### config.mk
export PLATFORM = ihp-sg13g2
export DESIGN_NAME = wrr_pop_scheduler
export DESIGN_NICKNAME = d
export VERILOG_FILES = /design/src/rtl/wrr_pop_scheduler.sv
export SDC_FILE = /design/constraint.sdc
export NUM_CORES = 1
export LEC_CHECK = 0
export BUFFER_PORTS_ARGS = -buffer_cell sg13g2_buf_2
export CAP_MARGIN = 0
export CORE_MARGIN = 25
export CORE_UTILIZATION = 35
export DETAILED_ROUTE_END_ITERATION = 7
export PLACE_DENSITY = 0.6
export SYNTH_ARGS = -nofsm -noshare
export SYNTH_HDL_FRONTEND = slang
export SYNTH_SLANG_ARGS = --single-unit
### constraint.sdc
create_clock -name clk -period 1.1 [get_ports clk]
set_input_delay 0.165 -clock clk [delete_from_list [all_inputs] [get_ports clk]]
set_output_delay 0.165 -clock clk [all_outputs]
set_load 0.01 [all_outputs]
### src/rtl/wrr_pop_scheduler.sv
// Weighted round-robin pop controller: grants one non-empty FIFO at a time for a
// burst of up to its weight, and forwards popped words with a fixed 2-cycle latency.
module wrr_pop_scheduler #(
  parameter int QUEUE_QUANTITY = 4,
  parameter int DATA_BITS      = 8,
  parameter int WEIGHT_BITS    = 3
) (
  input  logic                                  clk,
  input  logic                                  rst,
  input  logic                                  enb,
  input  logic [QUEUE_QUANTITY-1:0]             buf_empty,
  input  logic [QUEUE_QUANTITY*DATA_BITS-1:0]   fifo_data,
  input  logic [QUEUE_QUANTITY*WEIGHT_BITS-1:0] weights,
  input  logic                                  pause,
  output logic [QUEUE_QUANTITY-1:0]             pop,
  output logic [DATA_BITS-1:0]                  data_out,
  output logic                                  valid_out,
  output logic [$clog2(QUEUE_QUANTITY)-1:0]     current_queue,
  output logic                                  busy
);
  localparam int QW     = $clog2(QUEUE_QUANTITY);
  localparam int STAGES = 2;

  typedef enum logic {IDLE, SERVE} state_t;

  state_t                 state, state_nxt;
  logic [QW-1:0]          ptr, ptr_nxt, cq_nxt, scan_idx, cand;
  logic [WEIGHT_BITS-1:0] burst_cnt, burst_nxt, scan_w;
  logic                   found, go, popping;
  logic [STAGES:1]        vld_pipe;
  logic [QW-1:0]          idx_p1;

  assign go   = enb & ~pause;
  assign busy = (state == SERVE);

  // Rotating priority scan; descending loop so the smallest offset from ptr wins.
  always_comb begin
    found    = 1'b0;
    scan_idx = ptr;
    cand     = ptr;
    for (int k = QUEUE_QUANTITY - 1; k >= 0; k--) begin
      cand = ptr + QW'(k);
      if (!buf_empty[cand]) begin
        found    = 1'b1;
        scan_idx = cand;
      end
    end
    scan_w = weights[scan_idx*WEIGHT_BITS +: WEIGHT_BITS];
  end

  always_comb begin
    pop     = '0;
    popping = (state == SERVE) && go && !buf_empty[current_queue];
    if (popping) pop[current_queue] = 1'b1;
  end

  always_comb begin
    state_nxt = state;
    ptr_nxt   = ptr;
    cq_nxt    = current_queue;
    burst_nxt = burst_cnt;
    case (state)
      IDLE: begin
        if (found && go) begin
          cq_nxt    = scan_idx;
          burst_nxt = (scan_w == '0) ? WEIGHT_BITS'(1) : scan_w;
          state_nxt = SERVE;
        end
      end
      SERVE: begin
        if (popping) begin
          burst_nxt = burst_cnt - WEIGHT_BITS'(1);
          if (burst_cnt == WEIGHT_BITS'(1)) begin
            state_nxt = IDLE;
            ptr_nxt   = current_queue + QW'(1);
          end
        end else if (buf_empty[current_queue]) begin
          state_nxt = IDLE;
          ptr_nxt   = current_queue + QW'(1);
        end
      end
      default: state_nxt = IDLE;
    endcase
  end

  always_ff @(posedge clk) begin
    if (rst) begin
      state         <= IDLE;
      ptr           <= '0;
      current_queue <= '0;
      burst_cnt     <= '0;
    end else begin
      state         <= state_nxt;
      ptr           <= ptr_nxt;
      current_queue <= cq_nxt;
      burst_cnt     <= burst_nxt;
    end
  end

  // Stage 1 remembers which FIFO was popped; stage 2 captures its read data.
  always_ff @(posedge clk) begin
    if (rst) begin
      vld_pipe <= '0;
      idx_p1   <= '0;
      data_out <= '0;
    end else begin
      vld_pipe <= {vld_pipe[STAGES-1:1], popping};
      if (popping)     idx_p1   <= current_queue;
      if (vld_pipe[1]) data_out <= fifo_data[idx_p1*DATA_BITS +: DATA_BITS];
    end
  end

  assign valid_out = vld_pipe[STAGES];
endmodule

### ihp-sg13g2_excerpts/config.mk
# Excerpt of ihp-sg13g2/config.mk
# The design's config.mk overrides what is set with ?=.
export DONT_USE_CELLS += \
sg13g2_lgcp_1 \
sg13g2_sighold \
sg13g2_slgcp_1 \
sg13g2_dfrbp_2
export CORE_MARGIN ?= 17.5
export PLACE_DENSITY ?= 0.65
export MIN_ROUTING_LAYER    ?= Metal2
export MAX_ROUTING_LAYER    ?= Metal5
### ihp-sg13g2_excerpts/tech.lef
# Excerpt of ihp-sg13g2/lef/sg13g2_tech.lef
LAYER Metal2
  TYPE ROUTING ;
  DIRECTION VERTICAL ;
  PITCH 0.48 ;
  WIDTH 0.20 ;
END Metal2
LAYER Metal3
  TYPE ROUTING ;
  DIRECTION HORIZONTAL ;
  PITCH 0.42 ;
  WIDTH 0.20 ;
END Metal3
LAYER Metal4
  TYPE ROUTING ;
  DIRECTION VERTICAL ;
  PITCH 0.48 ;
  WIDTH 0.20 ;
END Metal4
LAYER Metal5
  TYPE ROUTING ;
  DIRECTION HORIZONTAL ;
  PITCH 0.42 ;
  WIDTH 0.20 ;
END Metal5
# Excerpt of ihp-sg13g2/lef/sg13g2_stdcell.lef
SITE CoreSite
  CLASS CORE ;
  SIZE 0.48 BY 3.78 ;
END CoreSite
### ihp-sg13g2_excerpts/setRC.tcl
# Excerpt of ihp-sg13g2/setRC.tcl
# kohm/um and pF/um, for estimates until the routed wires are extracted.
set_layer_rc -layer Metal2 -resistance 2.53519E-03 -capacitance 1.69121E-04
set_layer_rc -layer Metal3 -resistance 1.54329E-03 -capacitance 1.82832E-04
set_layer_rc -layer Metal4 -resistance 6.31424E-04 -capacitance 1.66454E-04
set_layer_rc -layer Metal5 -resistance 6.84051E-04 -capacitance 8.57431E-05
set_wire_rc -signal -resistance 2.07259E-03 -capacitance 1.73072E-04
set_wire_rc -clock -resistance 2.48603E-03 -capacitance 1.44812E-04
### ihp-sg13g2_excerpts/cells.lib
/* An excerpt, not the whole library; the values are those that the flow read. Cells: for some kinds
   of gate, the type with the most total area after synthesis (run 1). Some cells of the worst setup
   path after layout (run 1) are included. Some of that path's arcs have their delay table, with
   only the index points near the path's slews and loads. Other cells, attributes and tables are
   omitted. */
/* ihp-sg13g2/lib/sg13g2_stdcell_typ_1p20V_25C.lib */
library (sg13g2_stdcell_typ_1p20V_25C) {
  delay_model : table_lookup;
  capacitive_load_unit (1,pf);
  leakage_power_unit : "1pW";
  time_unit : "1ns";
  voltage_unit : "1V";
  input_threshold_pct_fall : 50;
  input_threshold_pct_rise : 50;
  nom_temperature : 25;
  nom_voltage : 1.2;
  output_threshold_pct_fall : 50;
  output_threshold_pct_rise : 50;
  slew_lower_threshold_pct_fall : 20;
  slew_lower_threshold_pct_rise : 20;
  slew_upper_threshold_pct_fall : 80;
  slew_upper_threshold_pct_rise : 80;
  operating_conditions (sg13g2_stdcell_typ_1p20V_25C) {
    process : 1;
    temperature : 25;
    voltage : 1.2;
  }
  lu_table_template (TIMING_DELAY_7x7ds1) {
    variable_1 : input_net_transition;
    variable_2 : total_output_net_capacitance;
  }
  cell (sg13g2_dfrbpq_1) {
    area : 48.9888;
    cell_leakage_power : 510.516;
    pin (Q) {
      direction : "output";
      function : "IQ";
    }
    pin (CLK) {
      direction : "input";
      capacitance : 0.00276968;
    }
    pin (D) {
      direction : "input";
      capacitance : 0.00141962;
    }
    pin (RESET_B) {
      direction : "input";
      capacitance : 0.00508666;
    }
    ff (IQ,IQN) {
      clear : "RESET_B'";
      clocked_on : "CLK";
      next_state : "D";
    }
  }
  cell (sg13g2_dfrbpq_2) {
    area : 50.8032;
    pin (Q) {
      direction : "output";
      function : "IQ";
      timing () {
        related_pin : "CLK";
        timing_sense : non_unate;
        timing_type : rising_edge;
        cell_rise (TIMING_DELAY_7x7ds1) {
          index_1 ("0.0186, 0.0966");
          index_2 ("0.001, 0.0468, 0.078");
          values ( \
            "0.167479, 0.239245, 0.282804", \
            "0.205028, 0.276785, 0.320311" \
          );
        }
      }
    }
    pin (CLK) {
      direction : "input";
      capacitance : 0.00277906;
    }
    pin (D) {
      direction : "input";
      capacitance : 0.00142328;
    }
    pin (RESET_B) {
      direction : "input";
      capacitance : 0.00513072;
    }
    ff (IQ,IQN) {
      clear : "RESET_B'";
      clocked_on : "CLK";
      next_state : "D";
    }
  }
  cell (sg13g2_inv_2) {
    area : 7.2576;
    pin (Y) {
      direction : "output";
      function : "!(A)";
      timing () {
        related_pin : "A";
        timing_sense : negative_unate;
        timing_type : combinational;
        cell_rise (TIMING_DELAY_7x7ds1) {
          index_1 ("0.0186, 0.0966, 0.174");
          index_2 ("0.001, 0.0468");
          values ( \
            "0.0178818, 0.0843021", \
            "0.0336635, 0.126716", \
            "0.0413265, 0.160105" \
          );
        }
      }
    }
    pin (A) {
      direction : "input";
      capacitance : 0.00567488;
    }
  }
  cell (sg13g2_mux4_1) {
    area : 38.1024;
    cell_leakage_power : 464.975;
    pin (X) {
      direction : "output";
      function : "(A0*(!S0*!S1))+(A1*(S0*!S1))+(A2*(!S0*S1))+(A3*(S0*S1))";
    }
    pin (A0) {
      direction : "input";
      capacitance : 0.0027824;
    }
    pin (A1) {
      direction : "input";
      capacitance : 0.00275974;
    }
    pin (A2) {
      direction : "input";
      capacitance : 0.00278105;
    }
    pin (A3) {
      direction : "input";
      capacitance : 0.00284281;
    }
    pin (S0) {
      direction : "input";
      capacitance : 0.00824878;
    }
    pin (S1) {
      direction : "input";
      capacitance : 0.00501805;
    }
  }
  cell (sg13g2_nand2b_1) {
    area : 9.072;
    pin (Y) {
      direction : "output";
      function : "!(!A_N*B)";
      timing () {
        related_pin : "A_N";
        timing_sense : positive_unate;
        timing_type : combinational;
        cell_fall (TIMING_DELAY_7x7ds1) {
          index_1 ("0.0186, 0.0966");
          index_2 ("0.001, 0.0234, 0.039");
          values ( \
            "0.0626503, 0.158686, 0.222765", \
            "0.0948581, 0.191487, 0.25572" \
          );
        }
      }
    }
    pin (A_N) {
      direction : "input";
      capacitance : 0.00224218;
    }
    pin (B) {
      direction : "input";
      capacitance : 0.00302537;
    }
  }
  cell (sg13g2_nor2_1) {
    area : 7.2576;
    cell_leakage_power : 82.9235;
    pin (Y) {
      direction : "output";
      function : "!(A+B)";
    }
    pin (A) {
      direction : "input";
      capacitance : 0.00304068;
    }
    pin (B) {
      direction : "input";
      capacitance : 0.00291906;
    }
  }
  cell (sg13g2_nor2_2) {
    area : 10.8864;
    pin (Y) {
      direction : "output";
      function : "!(A+B)";
      timing () {
        related_pin : "B";
        timing_sense : negative_unate;
        timing_type : combinational;
        cell_rise (TIMING_DELAY_7x7ds1) {
          index_1 ("0.0186, 0.0966");
          index_2 ("0.001, 0.0234");
          values ( \
            "0.0310609, 0.0993172", \
            "0.0515849, 0.133242" \
          );
        }
      }
    }
    pin (A) {
      direction : "input";
      capacitance : 0.00580332;
    }
    pin (B) {
      direction : "input";
      capacitance : 0.00560432;
    }
  }
  cell (sg13g2_or2_1) {
    area : 9.072;
    pin (X) {
      direction : "output";
      function : "(A+B)";
      timing () {
        related_pin : "B";
        timing_sense : positive_unate;
        timing_type : combinational;
        cell_fall (TIMING_DELAY_7x7ds1) {
          index_1 ("0.0186, 0.0966");
          index_2 ("0.001, 0.0234, 0.039");
          values ( \
            "0.0860163, 0.150795, 0.186651", \
            "0.117977, 0.183621, 0.219802" \
          );
        }
      }
    }
    pin (A) {
      direction : "input";
      capacitance : 0.00246875;
    }
    pin (B) {
      direction : "input";
      capacitance : 0.00229712;
    }
  }
}
## Use of the excerpt's cells after synthesis (run 1)

Instances and area:

| cell type | count | area of all instances (sq um) |
|---|---|---|
| dfrbpq_1 | 20 | 979.8 |
| mux4_1 | 11 | 419.1 |
| nor2_1 | 19 | 137.9 |
| nand2b_1 | 3 | 27.2 |
| or2_1 | 2 | 18.1 |
| nor2_2 | 1 | 10.9 |
| types not in the excerpt (24) | 92 | 878.1 |
| all cells | 148 | 2471.1 |

## Slew, load and delay along the final worst setup path (run 1)

Loads are pin plus wire capacitance. Wire resistance can move a delay away from a plain table lookup.

| launch | value |
|---|---|
| kind | reg-to-output |
| launch clock arrival | 0.1865 ns |

Arcs:

| cell type | timing arc | transitions | input wire delay (ns) | input transition (ns) | fanout | load (pF) | cell delay (ns) | arrival at the output (ns) |
|---|---|---|---|---|---|---|---|---|
| dfrbpq_2 | CLK to Q | rise to rise | 0.0000 | 0.0409 | 2 | 0.0195 | 0.2070 | 0.3935 |
| mux4_1 | S0 to X | rise to fall | 0.0004 | 0.0519 | 2 | 0.0071 | 0.2338 | 0.6276 |
| nand2b_1 | A_N to Y | fall to fall | 0.0001 | 0.0493 | 2 | 0.0056 | 0.0949 | 0.7226 |
| or2_1 | B to X | fall to fall | 0.0000 | 0.0487 | 3 | 0.0171 | 0.1449 | 0.8675 |
| inv_2 | A to Y | fall to rise | 0.0004 | 0.0692 | 2 | 0.0097 | 0.0440 | 0.9118 |
| nand2_2 | B to Y | rise to fall | 0.0000 | 0.0349 | 3 | 0.0165 | 0.0731 | 0.9849 |
| nor2_2 | B to Y | fall to rise | 0.0001 | 0.0822 | 1 | 0.0039 | 0.0581 | 1.0432 |
| buf_2 | A to X | rise to rise | 0.0000 | 0.0457 | 1 | 0.0134 | 0.0880 | 1.1312 |

| at the end point | value |
|---|---|
| arrival | 1.1314 ns |
| data required time | 0.9350 ns |
| slack | -0.1964 ns |

==> flow_summary.yaml, run 1 <==
run_status:
  status: "complete, but fails checks"
  violations: "setup timing"
floorplanning:
  core_um2: 6630
  ioPinCount: 68
  die_area_um2: 18000
  initial_core_util_pct: 37.3
  rows: 21
  tapCellCount: 0
  die_y_um: 134
  fp.dieW_um: 134
drt:
  wl_per_cell_um: 22.5
  dr.pass1.iters: 4
  ant_nets: 0
  drc: 0
  first_iter_violations: 54
  via_count: 1357
  via_per_inst: 4.86
  drt-total-wl_um: 6290
global_routing:
  grtUsageTotal_pct: 4.81
  grt-ovfl-total: 0
  antenna_found_initial: 0
  grt_start_max_net_pins: 9
  first_global_vias: 1469
  grt_first_pass_wirelength_um: 9530
timing:
  drv_fanout: 0
  max_clock_freq_ghz: 0.771
  timing.final.crit_share_pct: 118
  post-route-min-period_ns: 1.30
  relSlewSlack_pct: 90.0
  fin_worst_skew_ns: 0.00447
  holdWs_ns: 0.164
  setup_viol: 10
  worst_pin_slew_ns: 0.250
  hold_violations: 0
  slew_viol_final: 0
  rsz0062_at_grt: "true"
  worst_slack_ns: -0.196
cts:
  h-tree-depth: 2
  clock_path_buffers: 2
  hold_buffers: 0
  path_clk_slew_ns: 0.04
  root_buffer: "buf_4"
  clock_latency_ns: 0.19
  numCtsBuffers: 5
  tritoncts: "done"
  clock_sinks: 20
synth:
  syn_inst: 148
  synthSimpleGateAreaFrac_pct: 25.6
  avgSynthCellArea_um2: 16.7
  synth-main-ff-cell: "dfrbpq_1"
  seq_area_frac_synth_pct: 39.6
  synth_xor_area_share_pct: 0.587
  post_synth_num_cell_types: 30
  syn_area_um2: 2470
  synth_compound_area_share_pct: 11.2
  synth_commonest_cells: "dfrbpq_1 (20), nor2_1 (19), a21oi_1 (13), nor2b_1 (13), nand2_1 (12)"
  ys_ff_latch: 20
  netlist_top_cells_area: "dfrbpq_1 (40%), mux4_1 (17%), nor2_1 (5.6%)"
  synth_top_area_share_pct: 39.6
  synth.largest_area_cell: "dfrbpq_1"
  yosysMostFrequentCell: "dfrbpq_1"
  synth_comb_area_leader: "simple AND/OR/NAND/NOR gates"
  muxShareOfSynthArea_pct: 18.5
  yosysWarnings: 1
final_layout:
  multiInputGateArea_um2: 1450
  seqCellArea_um2: 983
  nFillCells: 389
  fin_nets: 331
  drive_gt1_share_pct: 37.3
  area_delta_synth_final_pct: 49.0
  diodes: 0
  utilization_pct: 55.5
  instances_no_fill: 279
worst_setup_path:
  crit-reg2reg-launch: "current_queue[0]$_SDFFE_PP0P_"
  r2r_cells: 8
  r2r-end: "current_queue[0]$_SDFFE_PP0P_"
  crit_required_ns: 0.94
  worstSetupStartpointType: "flop"
  crit_fanout: 3
  r2r_setup_slack_ns: -0.18
  arrival_ns: 1.13
  path_class: "reg -> out"
  end_kind: "primary output"
worst_hold_path:
  hold_start: "rst"
  holdPathStages: 2
  whs_endpoint: "busy$_SDFF_PP0_"
  hold_path_class: "in -> reg"
place:
  dpl.hpwl_um: 5500
  portBuffers: 67
  place_congestion: 0.569
  dp_cells: 265
run:
  drv_cap: 0
power_and_ir_drop:
  peakVddDrop_mv: 5.41
  leakagePower_uw: 0.203
  power_density_nw_per_um2: 444
## final cells by class
class,count,share of cell area (%)
Clock buffer,7,2.37
Tie cell,20,3.94
Multi-Input combinational cell,114,39.4
Inverter,5,0.789
Timing Repair Buffer,113,26.8
Sequential cell,20,26.7
## how the worst max path moves through the flow
stage / to / slack [ns] / depth (start not counted) / startpoint
final: pop[3] / -0.20 / 7 / current_queue[0]$_SDFFE_PP0P_
after CTS: pop[2] / -0.23 / 7 / current_queue[0]$_SDFFE_PP0P_
after floorplan: current_queue[0]$_SDFFE_PP0P_ / -0.10 / 6 / current_queue[0]$_SDFFE_PP0P_
after detailed placement: burst_cnt[0]$_SDFFE_PP0P_ / -0.08 / 8 / buf_empty[0]
after global placement: pop[1] / -0.07 / 7 / buf_empty[3]
after global routing: pop[2] / -0.30 / 7 / current_queue[0]$_SDFFE_PP0P_
## state kept, by name (all words and copies together) (netlist names)
register,cells
data_out,8
idx_p1,2
busy,1
ptr,2
current_queue,2
burst_cnt,3
vld_pipe,2
## cells by family (layout without fill, tap and decap cells)
family | count (synthesis) | after routing
simple gates | 72 | 72
compound gates | 28 | 28
flops | 20 | 20
mux | 13 | 13
buf+inv | 13 | 125
other cells | 1 | 20
xor+xnor | 1 | 1
## worst max-delay path, cell delays in order, from the launching register on
cell	delay, ns
dfrbpq_2	0.21
mux4_1	0.23
nand2b_1	0.09
or2_1	0.14
inv_2	0.04
nand2_2	0.07
nor2_2	0.06
buf_2	0.09
## per-stage QoR
| stage | setup slack, ns | TNS [ns] | cell area [um^2] | power [uW] |
|---|---|---|---|---|
| 6_report | -0.196 | -1.61 | 3680 | 1630 |
| 5_1_grt | -0.299 | -2.63 | 3680 | 1700 |
| 4_1_cts | -0.226 | -1.70 | 3630 | 1640 |
| 3_5_place_dp | -0.0849 | -0.578 | 3470 | 1280 |
| 3_3_place_gp | -0.0651 | -0.342 | 3470 | 1280 |
| 2_1_floorplan | -0.105 | -0.280 | 2630 | 1160 |
## placed cells by master (no fill, tap or decap), types with 2 or more instances in the layout
cell type,count
a21o_1,2
a21oi_1,9
a21oi_2,4
a22oi_1,3
buf_1,38
buf_2,74
buf_4,7
dfrbpq_1,18
dfrbpq_2,2
inv_1,4
mux4_1,11
nand2_1,9
nand2_2,3
nand2b_1,3
nand3_1,4
nand3b_1,4
nand4_1,4
nor2_1,14
nor2_2,6
nor2b_1,12
nor3_1,3
nor3_2,2
o21ai_1,8
or2_1,2
tiehi,20
## metal layers
layer	wire length, um	global-route usage (%)
Metal2	3610	12.1
Metal3	2640	7.53
Metal4	42	0.103
Metal5	0	0
## power by group
group | internal (uW) | switching [uW] | total [uW]
Sequential | 1010 | 9.62 | 1020
Combinational | 153 | 115 | 268
Clock | 187 | 160 | 348
## what timing repair did
item	CTS	global route
cloned	0	0
resized for setup	7	10
setup buffers	10	5
pin swaps	7	4
endpoints found under the setup margin	11	15
(Power assumes the default switching activity.)
==> inputs of run 2 (changes only) <==
==> constraint.sdc (replaced) <==
create_clock -name clk -period 1.1 [get_ports clk]
set_input_delay 0.165 -clock clk [delete_from_list [all_inputs] [get_ports clk]]
set_output_delay 0.165 -clock clk [all_outputs]
set_load 0.005 [all_outputs]
==> run 2 against run 1 <==
Net effect: the run still ends with setup timing unresolved; via count is 1.5% higher; clock-buffer cell count is 1 higher; global-route usage is 0.11 points higher; die area did not move; flip-flop and latch count is the same; cell count is 0.72% lower; critical path depth fell by 1; clock skew about the same; routed wire length increased by 1.4%; first-iteration DRC count is 15% lower; clock power rose by 4%; register-to-register slack barely moved.
==> flow_summary.yaml, run 2 (synthesized netlist as in run 1, its figures left out) <==
timing:
  drv_fanout: 0
  hold_violations: 0
  post-route-min-period_ns: 1.31
  worst_slack_ns: -0.214
  slew_viol_final: 0
  setup_viol: 11
  max_clock_freq_ghz: 0.761
  rsz0062_at_grt: "true"
  worst_pin_slew_ns: 0.223
  fin_worst_skew_ns: 0.00421
  finalSetupTns_ns: -1.73
  timing.final.crit_share_pct: 119
  relSlewSlack_pct: 91.1
drt:
  route.metal3.wl_um: 2730
  first_iter_violations: 46
  drt-total-wl_um: 6380
  dr.pass1.iters: 4
  ant_nets: 0
  drc: 0
  via_per_inst: 4.97
  via_count: 1377
  metal2_length_um: 3650
  wl_per_cell_um: 23.0
  metal4_length_um: 0
worst_setup_path:
  path_class: "reg -> out"
  arrival_ns: 1.15
  worstSetupStartpointType: "flop"
  crit_required_ns: 0.94
  crit_fanout: 4
  end_kind: "primary output"
run:
  drv_cap: 0
cts:
  numCtsBuffers: 5
  clock_latency_ns: 0.19
  hold_buffers: 0
  clock_path_buffers: 2
  h-tree-depth: 2
  tritoncts: "done"
  root_buffer: "buf_4"
  clock_sinks: 20
  path_clk_slew_ns: 0.04
final_layout:
  final_common_cell: "buf_2"
  drive_gt1_share_pct: 37.5
  layout.cells.most_common_list: "buf_2 (74), buf_1 (36), tiehi (20)"
  largest_reg_flops: 8
  utilization_pct: 55.3
  instances_no_fill: 277
  diodes: 0
  postLayoutCellArea_um2: 3670
  fin_nets: 328
  area_delta_synth_final_pct: 48.4
  nFillCells: 402
  largestRegisters: "data_out x8, burst_cnt x3"
  regMostFlops: "data_out"
floorplanning:
  tapCellCount: 0
  core_um2: 6630
  die_y_um: 134
  die_area_um2: 18000
  ioPinCount: 68
  rows: 21
  fp.dieW_um: 134
  initial_core_util_pct: 37.3
global_routing:
  antenna_found_initial: 0
  grt-ovfl-total: 0
  grt_start_max_net_pins: 9
  first_global_vias: 1505
  grt_first_pass_wirelength_um: 9680
  grtUsageTotal_pct: 4.92
power_and_ir_drop:
  leakagePower_uw: 0.200
  power_density_nw_per_um2: 449
  peakVddDrop_mv: 2.77
  power_uw: 1650
place:
  dpl.hpwl_um: 5450
  portBuffers: 67
  dp_cells: 265
  place_area_um2: 3460
  place_congestion: 0.556
run_status:
  status: "complete, but fails checks"
  violations: "setup timing"
worst_hold_path:
  hold_path_class: "in -> reg"
[run 2: stage by stage]
step                hold slack (ns)  worst slack (ns)
finish                        0.170            -0.214
global route                  0.164            -0.321
CTS                           0.166            -0.222
detailed placement            0.293           -0.0852
global placement              0.290           -0.0685
floorplan                     0.285           -0.0921
[run 2: timing repair]
item / CTS / global route
resized for setup: 8 / 10
setup buffers: 15 / 1
setup endpoints to repair: 11 / 15
pin swaps: 11 / 4
[run 2: final cells by class]
| cell class | instances | area [um^2] | area share, % |
|---|---|---|---|
| Tie cell | 20 | 145 | 3.96 |
| Multi-Input combinational cell | 114 | 1450 | 39.5 |
| Clock buffer | 8 | 94.3 | 2.57 |
| Sequential cell | 20 | 983 | 26.8 |
| Inverter | 5 | 32.7 | 0.891 |
| Timing Repair Buffer | 110 | 963 | 26.3 |
[run 2: path summary, 6_finish.rpt]
check,startpoint,endpoint,slack [ns],cells past startpoint
worst max-delay path,current_queue[0]$_SDFFE_PP0P_,pop[1],-0.21,6
worst min-delay path,rst,burst_cnt[2]$_SDFFE_PP0P_,0.17,2
worst max register to register,current_queue[0]$_SDFFE_PP0P_,current_queue[0]$_SDFFE_PP0P_,-0.19,8
worst min register to register,idx_p1[1]$_SDFFE_PP0P_,idx_p1[1]$_SDFFE_PP0P_,0.30,2
[run 2: where the power goes]
part	internal, uW	switching [uW]
sequential	1010	9.24
combinational	152	115
clock	198	163
[run 2: critical path, cell delays in order, from the launching register on]
cell and delay, ns:
dfrbpq_2 0.20, mux4_1 0.24, nand2b_1 0.10, or2_2 0.18
buf_1 0.09, nor3_2 0.06, buf_2 0.09
[run 2: metal layers]
metal,GRT usage [%],vias up,share of wire [%]
Metal5,0,-,0
Metal2,12.4,583,57
Metal4,0,0,0
Metal1,-,794,-
Metal3,7.77,0,43
